==> src/rtl/otn_frame_rec_if.sv <==
// OTN receive bundle: recovered bytes toward the demapper
// and the frame-check verdict coming back.
interface otn_frame_rec_if;
  logic [7:0] o_frame_data;
  logic       o_frame_data_valid;
  logic       o_frame_data_fas;
  logic       o_frame_done;
  logic       i_frame_check_valid;
  logic       i_frame_check_ok;

  modport master (
    output o_frame_data,
    output o_frame_data_valid,
    output o_frame_data_fas,
    output o_frame_done,
    input  i_frame_check_valid,
    input  i_frame_check_ok
  );

  modport slave (
    input  o_frame_data,
    input  o_frame_data_valid,
    input  o_frame_data_fas,
    input  o_frame_done,
    output i_frame_check_valid,
    output i_frame_check_ok
  );
endinterface

==> src/rtl/otn_frame_rec.sv <==
// OTN serial frame receiver: bit recovery, FAS hunt, LSB-first
// deserializer and start/ACK/stop reply for ARQ.
module otn_frame_rec #(
  parameter int BIT_TICKS   = 20,
  parameter int SAMPLE_TICK = 9,
  parameter int FRAME_BYTES = 4164
) (
  input  logic            i_clk,
  input  logic            i_rst,
  input  logic            i_sclk_en_16_x_baud,
  input  logic            i_otn_rx_data,
  input  logic            i_arq_en,
  output logic            o_otn_tx_ack,
  otn_frame_rec_if.master dmp
);
  localparam int PW = $clog2(BIT_TICKS);
  localparam logic [PW-1:0] PH_LAST = PW'(BIT_TICKS - 1);
  localparam logic [PW-1:0] PH_SMP  = PW'(SAMPLE_TICK);
  localparam logic [PW-1:0] PH_ONE  = PW'(1);
  localparam logic [12:0]   CNT_END = 13'(FRAME_BYTES - 7);
  localparam logic [47:0]   FAS     = 48'h28_28_28_F6_F6_F6;

  typedef enum logic [2:0] {
    HUNT, DATA, CHECK_WAIT, ACK_START, ACK_BIT, ACK_STOP
  } state_e;

  state_e        state_q, state_d;
  logic [1:0]    sync_q;
  logic          last_q;
  logic [PW-1:0] phase_q, phase_d;
  logic [PW-1:0] tx_q, tx_d;
  logic [47:0]   sr_q, sr_d;
  logic [7:0]    asm_q, asm_d;
  logic [2:0]    bit_q, bit_d;
  logic [12:0]   cnt_q, cnt_d;
  logic [7:0]    data_q, data_d;
  logic          ackbit_q, ackbit_d;
  logic          ack_q, ack_d;
  logic          valid_q, valid_d;
  logic          fas_q, fas_d;
  logic          done_q, done_d;
  logic          rx, edge_w, tick, sample;

  assign rx     = sync_q[1];
  assign edge_w = rx ^ last_q;
  assign tick   = i_sclk_en_16_x_baud;
  assign sample = tick && (phase_q == PH_SMP);

  always_comb begin
    state_d  = state_q;
    phase_d  = phase_q;
    tx_d     = tx_q;
    sr_d     = sr_q;
    asm_d    = asm_q;
    bit_d    = bit_q;
    cnt_d    = cnt_q;
    data_d   = data_q;
    ackbit_d = ackbit_q;
    valid_d  = 1'b0;
    fas_d    = 1'b0;
    done_d   = 1'b0;
    ack_d    = 1'b1;
    // edges re-center the sample point regardless of tick
    if (edge_w) begin
      phase_d = '0;
    end else if (tick) begin
      phase_d = (phase_q == PH_LAST) ? '0 : phase_q + PH_ONE;
    end
    unique case (state_q)
      HUNT: begin
        cnt_d = '0;
        if (sample) begin
          sr_d = {rx, sr_q[47:1]};
          if (sr_d == FAS) begin
            fas_d   = 1'b1;
            bit_d   = '0;
            state_d = DATA;
          end
        end
      end
      DATA: begin
        if (sample) begin
          asm_d = {rx, asm_q[7:1]};
          bit_d = bit_q + 3'd1;
          if (bit_q == 3'd7) begin
            data_d  = asm_d;
            valid_d = 1'b1;
            cnt_d   = cnt_q + 13'd1;
            if (cnt_q == CNT_END) begin
              done_d = 1'b1;
              if (i_arq_en) begin
                state_d = CHECK_WAIT;
              end else begin
                state_d = HUNT;
                sr_d    = '0;
              end
            end
          end
        end
      end
      CHECK_WAIT: begin
        if (dmp.i_frame_check_valid) begin
          ackbit_d = dmp.i_frame_check_ok;
          tx_d     = '0;
          state_d  = ACK_START;
        end
      end
      ACK_START, ACK_BIT, ACK_STOP: begin
        if (tick) begin
          tx_d = tx_q + PH_ONE;
          if (tx_q == PH_LAST) begin
            tx_d = '0;
            if (state_q == ACK_START) begin
              state_d = ACK_BIT;
            end else if (state_q == ACK_BIT) begin
              state_d = ACK_STOP;
            end else begin
              state_d = HUNT;
              sr_d    = '0;
            end
          end
        end
      end
      default: state_d = HUNT;
    endcase
    case (state_d)
      ACK_START, ACK_STOP: ack_d = 1'b0;
      ACK_BIT:             ack_d = ackbit_d;
      default:             ack_d = 1'b1;
    endcase
  end

  always_ff @(posedge i_clk) begin
    if (i_rst) begin
      state_q  <= HUNT;
      sync_q   <= 2'b11;
      last_q   <= 1'b1;
      phase_q  <= '0;
      tx_q     <= '0;
      sr_q     <= '0;
      asm_q    <= '0;
      bit_q    <= '0;
      cnt_q    <= '0;
      data_q   <= '0;
      ackbit_q <= 1'b0;
      ack_q    <= 1'b1;
      valid_q  <= 1'b0;
      fas_q    <= 1'b0;
      done_q   <= 1'b0;
    end else begin
      state_q  <= state_d;
      sync_q   <= {sync_q[0], i_otn_rx_data};
      last_q   <= rx;
      phase_q  <= phase_d;
      tx_q     <= tx_d;
      sr_q     <= sr_d;
      asm_q    <= asm_d;
      bit_q    <= bit_d;
      cnt_q    <= cnt_d;
      data_q   <= data_d;
      ackbit_q <= ackbit_d;
      ack_q    <= ack_d;
      valid_q  <= valid_d;
      fas_q    <= fas_d;
      done_q   <= done_d;
    end
  end

  assign o_otn_tx_ack           = ack_q;
  assign dmp.o_frame_data       = data_q;
  assign dmp.o_frame_data_valid = valid_q;
  assign dmp.o_frame_data_fas   = fas_q;
  assign dmp.o_frame_done       = done_q;
endmodule

==> src/flat_wrapper.sv <==
// flat-port wrapper written by rule: the top's interface ports become plain ports
module otn_frame_rec_flat 
#(
  parameter int BIT_TICKS   = 20,
  parameter int SAMPLE_TICK = 9,
  parameter int FRAME_BYTES = 4164
)
  (i_clk, i_rst, i_sclk_en_16_x_baud, i_otn_rx_data, i_arq_en, o_otn_tx_ack, dmp_o_frame_data, dmp_o_frame_data_valid, dmp_o_frame_data_fas, dmp_o_frame_done, dmp_i_frame_check_valid, dmp_i_frame_check_ok);
  otn_frame_rec_if dmp_i ();
  input  logic i_clk;
  input  logic i_rst;
  input  logic i_sclk_en_16_x_baud;
  input  logic i_otn_rx_data;
  input  logic i_arq_en;
  output logic o_otn_tx_ack;
  output wire logic [$bits(dmp_i.o_frame_data)-1:0] dmp_o_frame_data;
  output wire logic [$bits(dmp_i.o_frame_data_valid)-1:0] dmp_o_frame_data_valid;
  output wire logic [$bits(dmp_i.o_frame_data_fas)-1:0] dmp_o_frame_data_fas;
  output wire logic [$bits(dmp_i.o_frame_done)-1:0] dmp_o_frame_done;
  input wire logic [$bits(dmp_i.i_frame_check_valid)-1:0] dmp_i_frame_check_valid;
  input wire logic [$bits(dmp_i.i_frame_check_ok)-1:0] dmp_i_frame_check_ok;
  assign dmp_o_frame_data = dmp_i.o_frame_data;
  assign dmp_o_frame_data_valid = dmp_i.o_frame_data_valid;
  assign dmp_o_frame_data_fas = dmp_i.o_frame_data_fas;
  assign dmp_o_frame_done = dmp_i.o_frame_done;
  assign dmp_i.i_frame_check_valid = dmp_i_frame_check_valid;
  assign dmp_i.i_frame_check_ok = dmp_i_frame_check_ok;
  otn_frame_rec #(.BIT_TICKS(BIT_TICKS), .SAMPLE_TICK(SAMPLE_TICK), .FRAME_BYTES(FRAME_BYTES)) u_core (.i_clk(i_clk), .i_rst(i_rst), .i_sclk_en_16_x_baud(i_sclk_en_16_x_baud), .i_otn_rx_data(i_otn_rx_data), .i_arq_en(i_arq_en), .o_otn_tx_ack(o_otn_tx_ack), .dmp(dmp_i));
endmodule
==> config.mk <==
export PLATFORM = asap7
export DESIGN_NAME = otn_frame_rec_flat
export DESIGN_NICKNAME = d
export VERILOG_FILES = /design/src/rtl/otn_frame_rec_if.sv /design/src/rtl/otn_frame_rec.sv /design/src/flat_wrapper.sv
export SDC_FILE = /design/constraint.sdc
export NUM_CORES = 1
export LEC_CHECK = 0
export BUFFER_PORTS_ARGS = -buffer_cell BUFx3_ASAP7_75t_R
export CAP_MARGIN = 20
export CORE_MARGIN = 3
export CORE_UTILIZATION = 45
export CORNER = WC
export DETAILED_ROUTE_END_ITERATION = 6
export GPL_TIMING_DRIVEN = 0
export SLEW_MARGIN = 5
export SYNTH_ARGS = -nofsm -noshare
export SYNTH_HDL_FRONTEND = slang
export SYNTH_SLANG_ARGS = --single-unit
==> constraint.sdc <==
# times in ps, capacitances in fF
create_clock -name i_clk -period 1520 [get_ports i_clk]
set_input_delay 76 -clock i_clk [delete_from_list [all_inputs] [get_ports i_clk]]
set_output_delay 76 -clock i_clk [all_outputs]
set_load 0.5 [all_outputs]
Yosys cells after proc, flatten, opt, wreduce, memory -nomap -nowiden
Index checks and enable logic that the tools add are counted.

Flip-flop bits (word level): 101. Input port bits: 7. Logic and storage cells: 106.

$add $sub $neg: 4. Eq/ne operators: 25. Mux-type cells: 40. Bitwise operators: 5. Reductions and logical operators: 17.

Operators by type and width (number): 48-bit 2-to-1 mux (9); 48-bit case mux with 3 select lines (1); 48-bit by 46-bit equality test with 1-bit output, second input constant (1); 3-bit 2-to-1 mux (13); 13-bit 2-to-1 mux (2); 13-bit case mux with 2 select lines (1); 5-bit 2-to-1 mux (4); 3-bit equality test, second input constant (5); 13-bit by 1-bit adder with 13-bit output, second input constant (1); 13-bit equality test, second input constant (1); 2-bit by 1-bit inequality test with 1-bit output, second input constant (6); 3-bit case mux with 4 select lines (1); 5-bit by 1-bit adder with 5-bit output, second input constant (2); 5-bit equality test, second input constant (2); 2-bit inequality test, second input constant (5); 5-bit case mux with 2 select lines (1); 10-bit AND reduction (1); 3-bit by 2-bit equality test with 1-bit output, second input constant (3); 3-bit AND reduction (3); 3-bit OR reduction (3); 3-bit case mux with 2 select lines (1); 5-bit by 4-bit equality test with 1-bit output, second input constant (1); 1-bit 2-to-1 mux (5); 1-bit NOT (4); other kinds (13) (15).

Logic depth before layout (Yosys ltp)
Gate-level depths: netlist of run 1.

Depth in word-level cells: 9. Gate-level depth with buffers: 10.

Worst setup path before layout of run 1
Ideal clock, no wire load.

Path kind: reg-to-reg. Start: register u_core.phase_q[2]. End: register u_core.sr_q[23]. Arrival: 465.9 ps. Setup slack: 1024.1 ps. Stages on the path, launching flop included: 10. Path buffers: 3. Clock period less this slack: 495.9 ps. Cell sequence: DFFHQNx1 -> NAND2x1 -> OR5x1 -> BUFx6f -> OA21x2 -> OR3x2 -> BUFx12f -> BUFx12f -> OR4x1 -> OAI21x1.

Word-level cells in the longest chain between the ends: 4.

RTL lines: start: declaration (line otn_frame_rec.sv:30) `logic [PW-1:0] phase_q, phase_d;`; start signal: assignment (line otn_frame_rec.sv:154) `phase_q <= phase_d;`; 5-bit by 4-bit equality test with 1-bit output * (line otn_frame_rec.sv:47) `assign sample = tick && (phase_q == PH_SMP);`; 1-bit logical AND * (line otn_frame_rec.sv:47); 2-bit by 1-bit inequality test with 1-bit output (no source line); 10-bit AND reduction (no source line) *; end signal: assignment (line otn_frame_rec.sv:156) `sr_q <= sr_d;`; end: declaration (line otn_frame_rec.sv:32) `logic [47:0] sr_q, sr_d;`.

Every way passes the cells marked *; elsewhere a longest branch is shown, timed or not. A chain may end at the register's enable or synchronous reset.

Worst setup path after layout of run 1
Start: register u_core.phase_q[2]. End: register u_core.sr_q[43].

The elaborated chain is that of the path after synthesis.

==> qor.csv, run 1 <==
stage,metric,value,unit
timing,RSZ-0062 raised after global routing,no,
setup_path,"Top cell by count, worst path",BUFx2,
floorplan,full die area,353,um^2
floorplan,Die Y,18.8,um
logic_synthesis,Synth async-reset ratio,0,%
global_routing,number of global-route vias before repair,4801,
setup_path,CP max stage cell,DFFHQNx1,
clock_network,CTS tree,built,
timing,Final Slew Violations,0,
setup_path,R2R Path End,u_core.sr_q[43],
min_path,Hold Path Stages,2,
final_layout,final net count,611,
timing,top achievable clock speed,1840,MHz
clock_network,clock latency at the later pin of the worst-skew pair,98,ps
setup_path,Reg2Reg Launch Point,u_core.phase_q[2],
timing,Final period util,35.7,%
final_layout,core occupancy in the finished layout,50.6,%
global_routing,gr ovfl total,0,
detailed_routing,wire per inst,1.89,um
detailed_routing,DRT iter0 DRCs,118,
detailed_routing,final wirelength,1330,um
logic_synthesis,Mapped Area,73.6,um^2
timing,final hold violation count,0,
setup_path,Worst setup EP type,register,
setup_path,CP arrival,616,ps
detailed_routing,TritonRoute pass-1 iters,4,
logic_synthesis,syn_area_per_cell,0.128,um^2
setup_path,"Req. time, crit path",1593,ps
global_routing,Global Route Usage Sum,4.74,%
job,MaxCap Viol Count,0,
detailed_routing,post-route antenna net violation count,0,
final_layout,synth-to-layout area growth,8.80,%
logic_synthesis,syn_nets,582,
power,peak supply drop,484,uV
global_routing,largest net degree at the start of global routing,16,
clock_network,Root Driver,BUFx4,
final_layout,share of layout cells above drive strength 1,34.3,%
setup_path,CP max stage delay,113,ps
min_path,HP Class,in2reg,
logic_synthesis,synth warn,1,
setup_path,CP cell instances,NAND2x1 > OR5x1 > BUFx6f > NOR2x1 > AOI21x1 > BUFx2 > BUFx2 > OR4x1 > OAI21x1,
power,Power Total,0.000106,W
floorplan,Boundary Pins,19,
setup_path,worst reg-to-reg path cell count,9,
timing,Slew HR,60.7,%
clock_network,Max H-tree Level,3,
timing,Slew @ Worst Pin,126,ps
detailed_routing,Remaining DRCs,0,
place,placed instance count,684,
timing,Final setup viols,0,
setup_path,WS Path Type,reg2reg,
setup_path,Critical Path Fanout Max,10,
setup_path,critical path launch point type,register,
global_routing,first-pass GRT wire length,2230,um
timing,Setup TNS,0,ps
floorplan,num rows,46,
timing,Fin Clk Skew,7.18,ps
final_layout,Finished Layout Cells,701,
outcome,status,finished clean,
logic_synthesis,Synth Flop Type,DFFHQNx1,
detailed_routing,Vias/cell,6.93,
min_path,HP Start,i_rst,
place,HPWL after detailed placement,962,um
place,PortBufs,17,
logic_synthesis,sequential share of the synthesized area,39.2,%
logic_synthesis,Synth cell types,31,
final_layout,Ant. Diodes,0,
setup_path,Reg2Reg Setup Slack,977,ps
clock_network,clock sink count,99,
timing,minimum clock period,543,ps
place,Placer Congestion,0.552,
min_path,Worst Hold Endpoint,u_core.state_q[2],
logic_synthesis,Syn Inst Count,575,
clock_network,clock buffer depth,2,
clock_network,# resized after CTS,0,
power,Power Dens Cells,1330,mW/mm^2
clock_network,CTS buffer count,9,
floorplan,Core ar.,158,um^2
detailed_routing,vias,4858,
clock_network,Worst-path clk slew,43,ps
power,Pleak,1180,nW
floorplan,Initial Util,46.5,%
logic_synthesis,Seq cells post-synth,99,
floorplan,chip width,18.8,um
[worst max path at each step]
| stage | cells after the start | slack, ps | end | start |
|---|---|---|---|---|
| global placement | 9 | 990 | u_core.sr_q[30] | u_core.phase_q[2] |
| finish | 9 | 977 | u_core.sr_q[43] | u_core.phase_q[2] |
| CTS | 9 | 983 | u_core.sr_q[28] | u_core.phase_q[2] |
| floorplan | 9 | 1024 | u_core.sr_q[23] | u_core.phase_q[2] |
| global route | 9 | 962 | u_core.sr_q[43] | u_core.phase_q[2] |
| detailed placement | 9 | 993 | u_core.sr_q[28] | u_core.phase_q[2] |
[what timing repair did]
action / in CTS / in global routing
endpoints found under the hold margin: 0 / 1
hold buffers: 0 / 1
setup buffers: 0 / 0
[flip-flops by register name (all words and copies together), names as in the netlist, 2 cells and up]
| name | flops |
|---|---|
| u_core.cnt_q | 13 |
| u_core.asm_q | 7 |
| u_core.phase_q | 5 |
| u_core.sync_q | 2 |
| u_core.state_q | 3 |
| u_core.tx_q | 5 |
| u_core.sr_q | 47 |
| u_core.bit_q | 3 |
| u_core.dmp.o_frame_data | 8 |
[placed cells by master, fill, tap and decap left out, types with 2 or more instances in the layout]
cell type  instances
DFFHQNx1          99
OR5x1             10
NAND2x1           28
AND2x2            15
BUFx2             50
AO21x1            13
OR2x2             53
BUFx4              9
OA21x2            12
AND3x1            12
OR4x1             61
AND4x1            11
XOR2x2             2
BUFx6f             4
NOR2x1            17
BUFx3             20
OAI21x1           54
INVx1             56
BUFx12f            4
BUFx10             3
OR3x1             21
AO32x1             2
OA211x2           22
AOI21x1            6
OAI22x1            2
XNOR2x2            8
AND5x1             6
[critical path, delay by kind of cell, from the launching register on]
kind / cells / cell delay, ps
buffers and inverters: 3 / 152
and+or+nand+nor: 4 / 195
DFF: 1 / 113
AOI/OAI and AO/OA: 2 / 53
[cells by family (layout without fill, tap and decap cells)]
group                  after synthesis  in the layout  synth area share, %
buffers and inverters              116            150                 10.8
flip-flops                          99             99                 39.2
AND/OR/NAND/NOR                    237            237                 30.5
AO/OA/AOI/OAI                      113            113                 17.3
XOR/XNOR                            10             10                 2.18
[per-stage QoR]
stage	setup slack, ps	instance area [um^2]	hold slack (ps)
finish	977	80.1	31.5
global route	962	80.1	22.2
CTS	983	80.0	1.37
detailed placement	993	77.8	69.7
global placement	990	77.8	70.7
floorplan	1024	73.6	67.4
[Yosys cell counts (all sizes together) (11+ instances only)]
cell | instances | area share (%)
OR3 | 22 | 2.6
OR2 | 53 | 6.3
NAND2 | 28 | 3.3
OA21 | 12 | 1.7
AND4 | 11 | 1.5
AND2 | 15 | 1.8
NOR2 | 17 | 2.0
OA211 | 22 | 3.5
OAI21 | 54 | 8.6
BUF | 60 | 7.5
DFFHQN | 99 | 39
AO21 | 13 | 1.5
OR4 | 61 | 8.5
AND3 | 12 | 1.4
INV | 56 | 3.3
[report_power, final]
group	switching (W)	leakage (nW)	internal (W)
clock network	0.0000198	41.4	0.0000216
registers	0.000000171	251	0.0000604
logic	0.00000183	883	0.00000111
[cell type report]
type | count | area [um^2]
timing repair buffer | 18 | 1.56
fill | 811 | 78.2
clock buffer | 15 | 2.16
buffer | 60 | 5.51
tap | 92 | 2.68
multi-input combinational | 360 | 36.8
sequential | 99 | 28.9
inverter | 56 | 2.45
clock inverter | 1 | 0.0729
[per-layer routing]
layer  GRT usage (%)  vias to the layer above  wire length [um]
M4              1.37                       22                57
M7                 0                        -                 0
M5              1.43                        0                36
M3              9.80                      132               673
M6                 0                        0                 0
M2              10.3                     2661               559
M1                 -                     2043                 -
Note: power is estimated with default switching activity, not from simulation.
==> run 2, diff against run 1 <==
ABC_AREA = 1   (was default)
clock period = 549 ps   (was 1520 ps; I/O delays follow)
==> run 2 against run 1 <==
Net effect: first-iteration DRC count grew 13%; non-clock buffer count shrank 5; global-route usage hardly changed; largest cell class unchanged; largest power group unchanged; highest routed layer unchanged.
==> qor.csv, run 2 <==
stage,metric,value,unit
floorplan,Die Y,20.1,um
setup_path,Critical Path Fanout Max,10,
setup_path,WS Path Type,reg2reg,
final_layout,Largest Register,u_core.sr_q,
logic_synthesis,synth warn,1,
timing,final hold violation count,0,
floorplan,Initial Util,46.3,%
place,HPWL after detailed placement,1180,um
final_layout,"most common cell after layout, fill and taps aside",NOR2x1,
power,Power Total,0.000288,W
outcome,status,finished clean,
setup_path,Worst setup EP type,register,
final_layout,share of layout cells above drive strength 1,19.3,%
global_routing,first-pass GRT wire length,2610,um
global_routing,Global Route Usage Sum,4.78,%
detailed_routing,vias,5724,
floorplan,chip width,20.1,um
timing,Final Slew Violations,0,
logic_synthesis,syn_area_per_cell,0.122,um^2
timing,RSZ-0062 raised after global routing,no,
clock_network,Worst-path clk slew,51,ps
final_layout,final net count,785,
clock_network,clock latency at the later pin of the worst-skew pair,102,ps
power,Pleak,1240,nW
logic_synthesis,Synth area leaders,"DFFHQNx1 32%, NOR2x1 11%, NAND3x1 10%, AOI21x1 8.7%, OAI21x1 7.8%",
global_routing,gr ovfl total,0,
global_routing,number of global-route vias before repair,5558,
timing,Final setup viols,0,
floorplan,num rows,51,
logic_synthesis,most instantiated cells after synthesis,"116 x NOR2x1, 103 x INVx1, 99 x DFFHQNx1",
timing,Slew @ Worst Pin,115,ps
final_layout,"commonest non-fill, non-tap cells in the layout","116 x NOR2x1, 103 x INVx1, 99 x DFFHQNx1",
place,PortBufs,17,
logic_synthesis,syn_nets,743,
job,MaxCap Viol Count,0,
setup_path,"Req. time, crit path",623,ps
final_layout,synth-to-layout area growth,9.12,%
detailed_routing,DRT iter0 DRCs,133,
detailed_routing,TritonRoute pass-1 iters,2,
logic_synthesis,Mapped Area,89.5,um^2
setup_path,worst reg-to-reg path cell count,12,
timing,hold slack,9.68,ps
min_path,HP Class,in2reg,
global_routing,largest net degree at the start of global routing,19,
timing,minimum clock period,514,ps
clock_network,CTS buffer count,9,
power,Power Dens Cells,2940,mW/mm^2
logic_synthesis,biggest area consumer among synthesized cells,DFFHQNx1,
logic_synthesis,sequential share of the synthesized area,32.2,%
logic_synthesis,post-synth top area share,32.2,%
clock_network,Root Driver,BUFx4,
floorplan,Boundary Pins,19,
logic_synthesis,Synth cell types,29,
power,peak supply drop,1280,uV
logic_synthesis,Seq cells post-synth,99,
floorplan,Core ar.,193,um^2
detailed_routing,final wirelength,1580,um
min_path,Hold Path Stages,4,
timing,Slew HR,64.0,%
place,post-place setup slack,26.8,ps
timing,top achievable clock speed,1940,MHz
timing,Fin Clk Skew,10.5,ps
clock_network,CTS tree,built,
detailed_routing,wire per inst,1.79,um
clock_network,clock sink count,99,
setup_path,critical path launch point type,register,
final_layout,max FFs per register,47,
logic_synthesis,Synth Flop Type,DFFHQNx1,
detailed_routing,Remaining DRCs,0,
final_layout,Fillers,987,
logic_synthesis,most frequent cell after synthesis,NOR2x1,
timing,Final period util,93.7,%
timing,setup ws final,34.8,ps
detailed_routing,Vias/cell,6.47,
detailed_routing,post-route antenna net violation count,0,
floorplan,full die area,404,um^2
timing,Setup TNS,0,ps
place,Placer Congestion,0.539,
logic_synthesis,Syn Inst Count,736,
clock_network,clock buffer depth,2,
setup_path,CP arrival,588,ps
logic_synthesis,Synth async-reset ratio,0,%
clock_network,Max H-tree Level,3,
final_layout,Ant. Diodes,0,
-- run 2: repair_timing --
action	CTS	global route
resized for setup	0	0
setup buffers	0	4
hold endpoints to repair	12	1
endpoints found under the setup margin	0	1
hold buffers	9	1
-- run 2: critical path, cell delays in order (launching register included) --
cell and delay (ps):
DFFHQNx1 108, BUFx2 43, INVx2 17, NAND2x1 38, AND3x1 54, NAND2x1 17, AND3x1 25, BUFx3 33
INVx2 16, BUFx6f 33, BUFx3 52, OAI21x1 23, AOI21x1 21
-- run 2: cell type report --
cell class                 count  area [um^2]  share of cell area [%]
tap                          102         2.97                    3.04
inverter                     109         4.88                    5.00
buffer                        42         3.69                    3.78
sequential                    99         28.9                    29.6
clock buffer                  11         1.47                    1.51
clock inverter                 5         1.20                    1.22
multi-input combinational    486         52.1                    53.3
timing repair buffer          31         2.52                    2.58
-- run 2: final timing paths --
path / slack (ps) / endpoint / start
worst max-delay path: 35 / u_core.sr_q[29] / u_core.state_q[2]
worst min-delay path: 10 / u_core.ackbit_q / dmp_i_frame_check_ok
worst max register to register: 35 / u_core.sr_q[29] / u_core.state_q[2]
worst min register to register: 68 / u_core.sync_q[1] / u_core.sync_q[0]
-- run 2: through the flow --
step           cells  cell area [um^2]  util (%)
3_5_place_dp     855              94.0      48.6
3_3_place_gp     855              94.0      48.6
6_report         885              97.7      50.5
2_1_floorplan    736              89.5         -
5_1_grt          885              97.7      50.5
4_1_cts          880              97.3      50.3
-- run 2: routing by layer --
metal / vias to the layer above / wire (um) / GRT usage, %
M4: 11 / 55 / 1.06
M2: 3140 / 702 / 11.0
M6: 0 / 0 / 0
M7: - / 0 / 0
M1: 2425 / - / -
M3: 148 / 805 / 9.95
M5: 0 / 19 / 0.983
-- run 2: where the power goes --
group	leakage (nW)	internal [W]	switching, W
registers	251	0.000167	0.000000530
clock network	36.6	0.0000458	0.0000636
logic	952	0.00000335	0.00000591
total	1240	0.000216	0.0000700
-- run 2: cells by family after synthesis --
family	count (synthesis)	synth area share (%)
xor gates and xnor gates	5	0.896
and+or+nand+nor	310	35.8
DFF	99	32.2
buffers and inverters	151	9.58
AOI/OAI and AO/OA	171	21.4
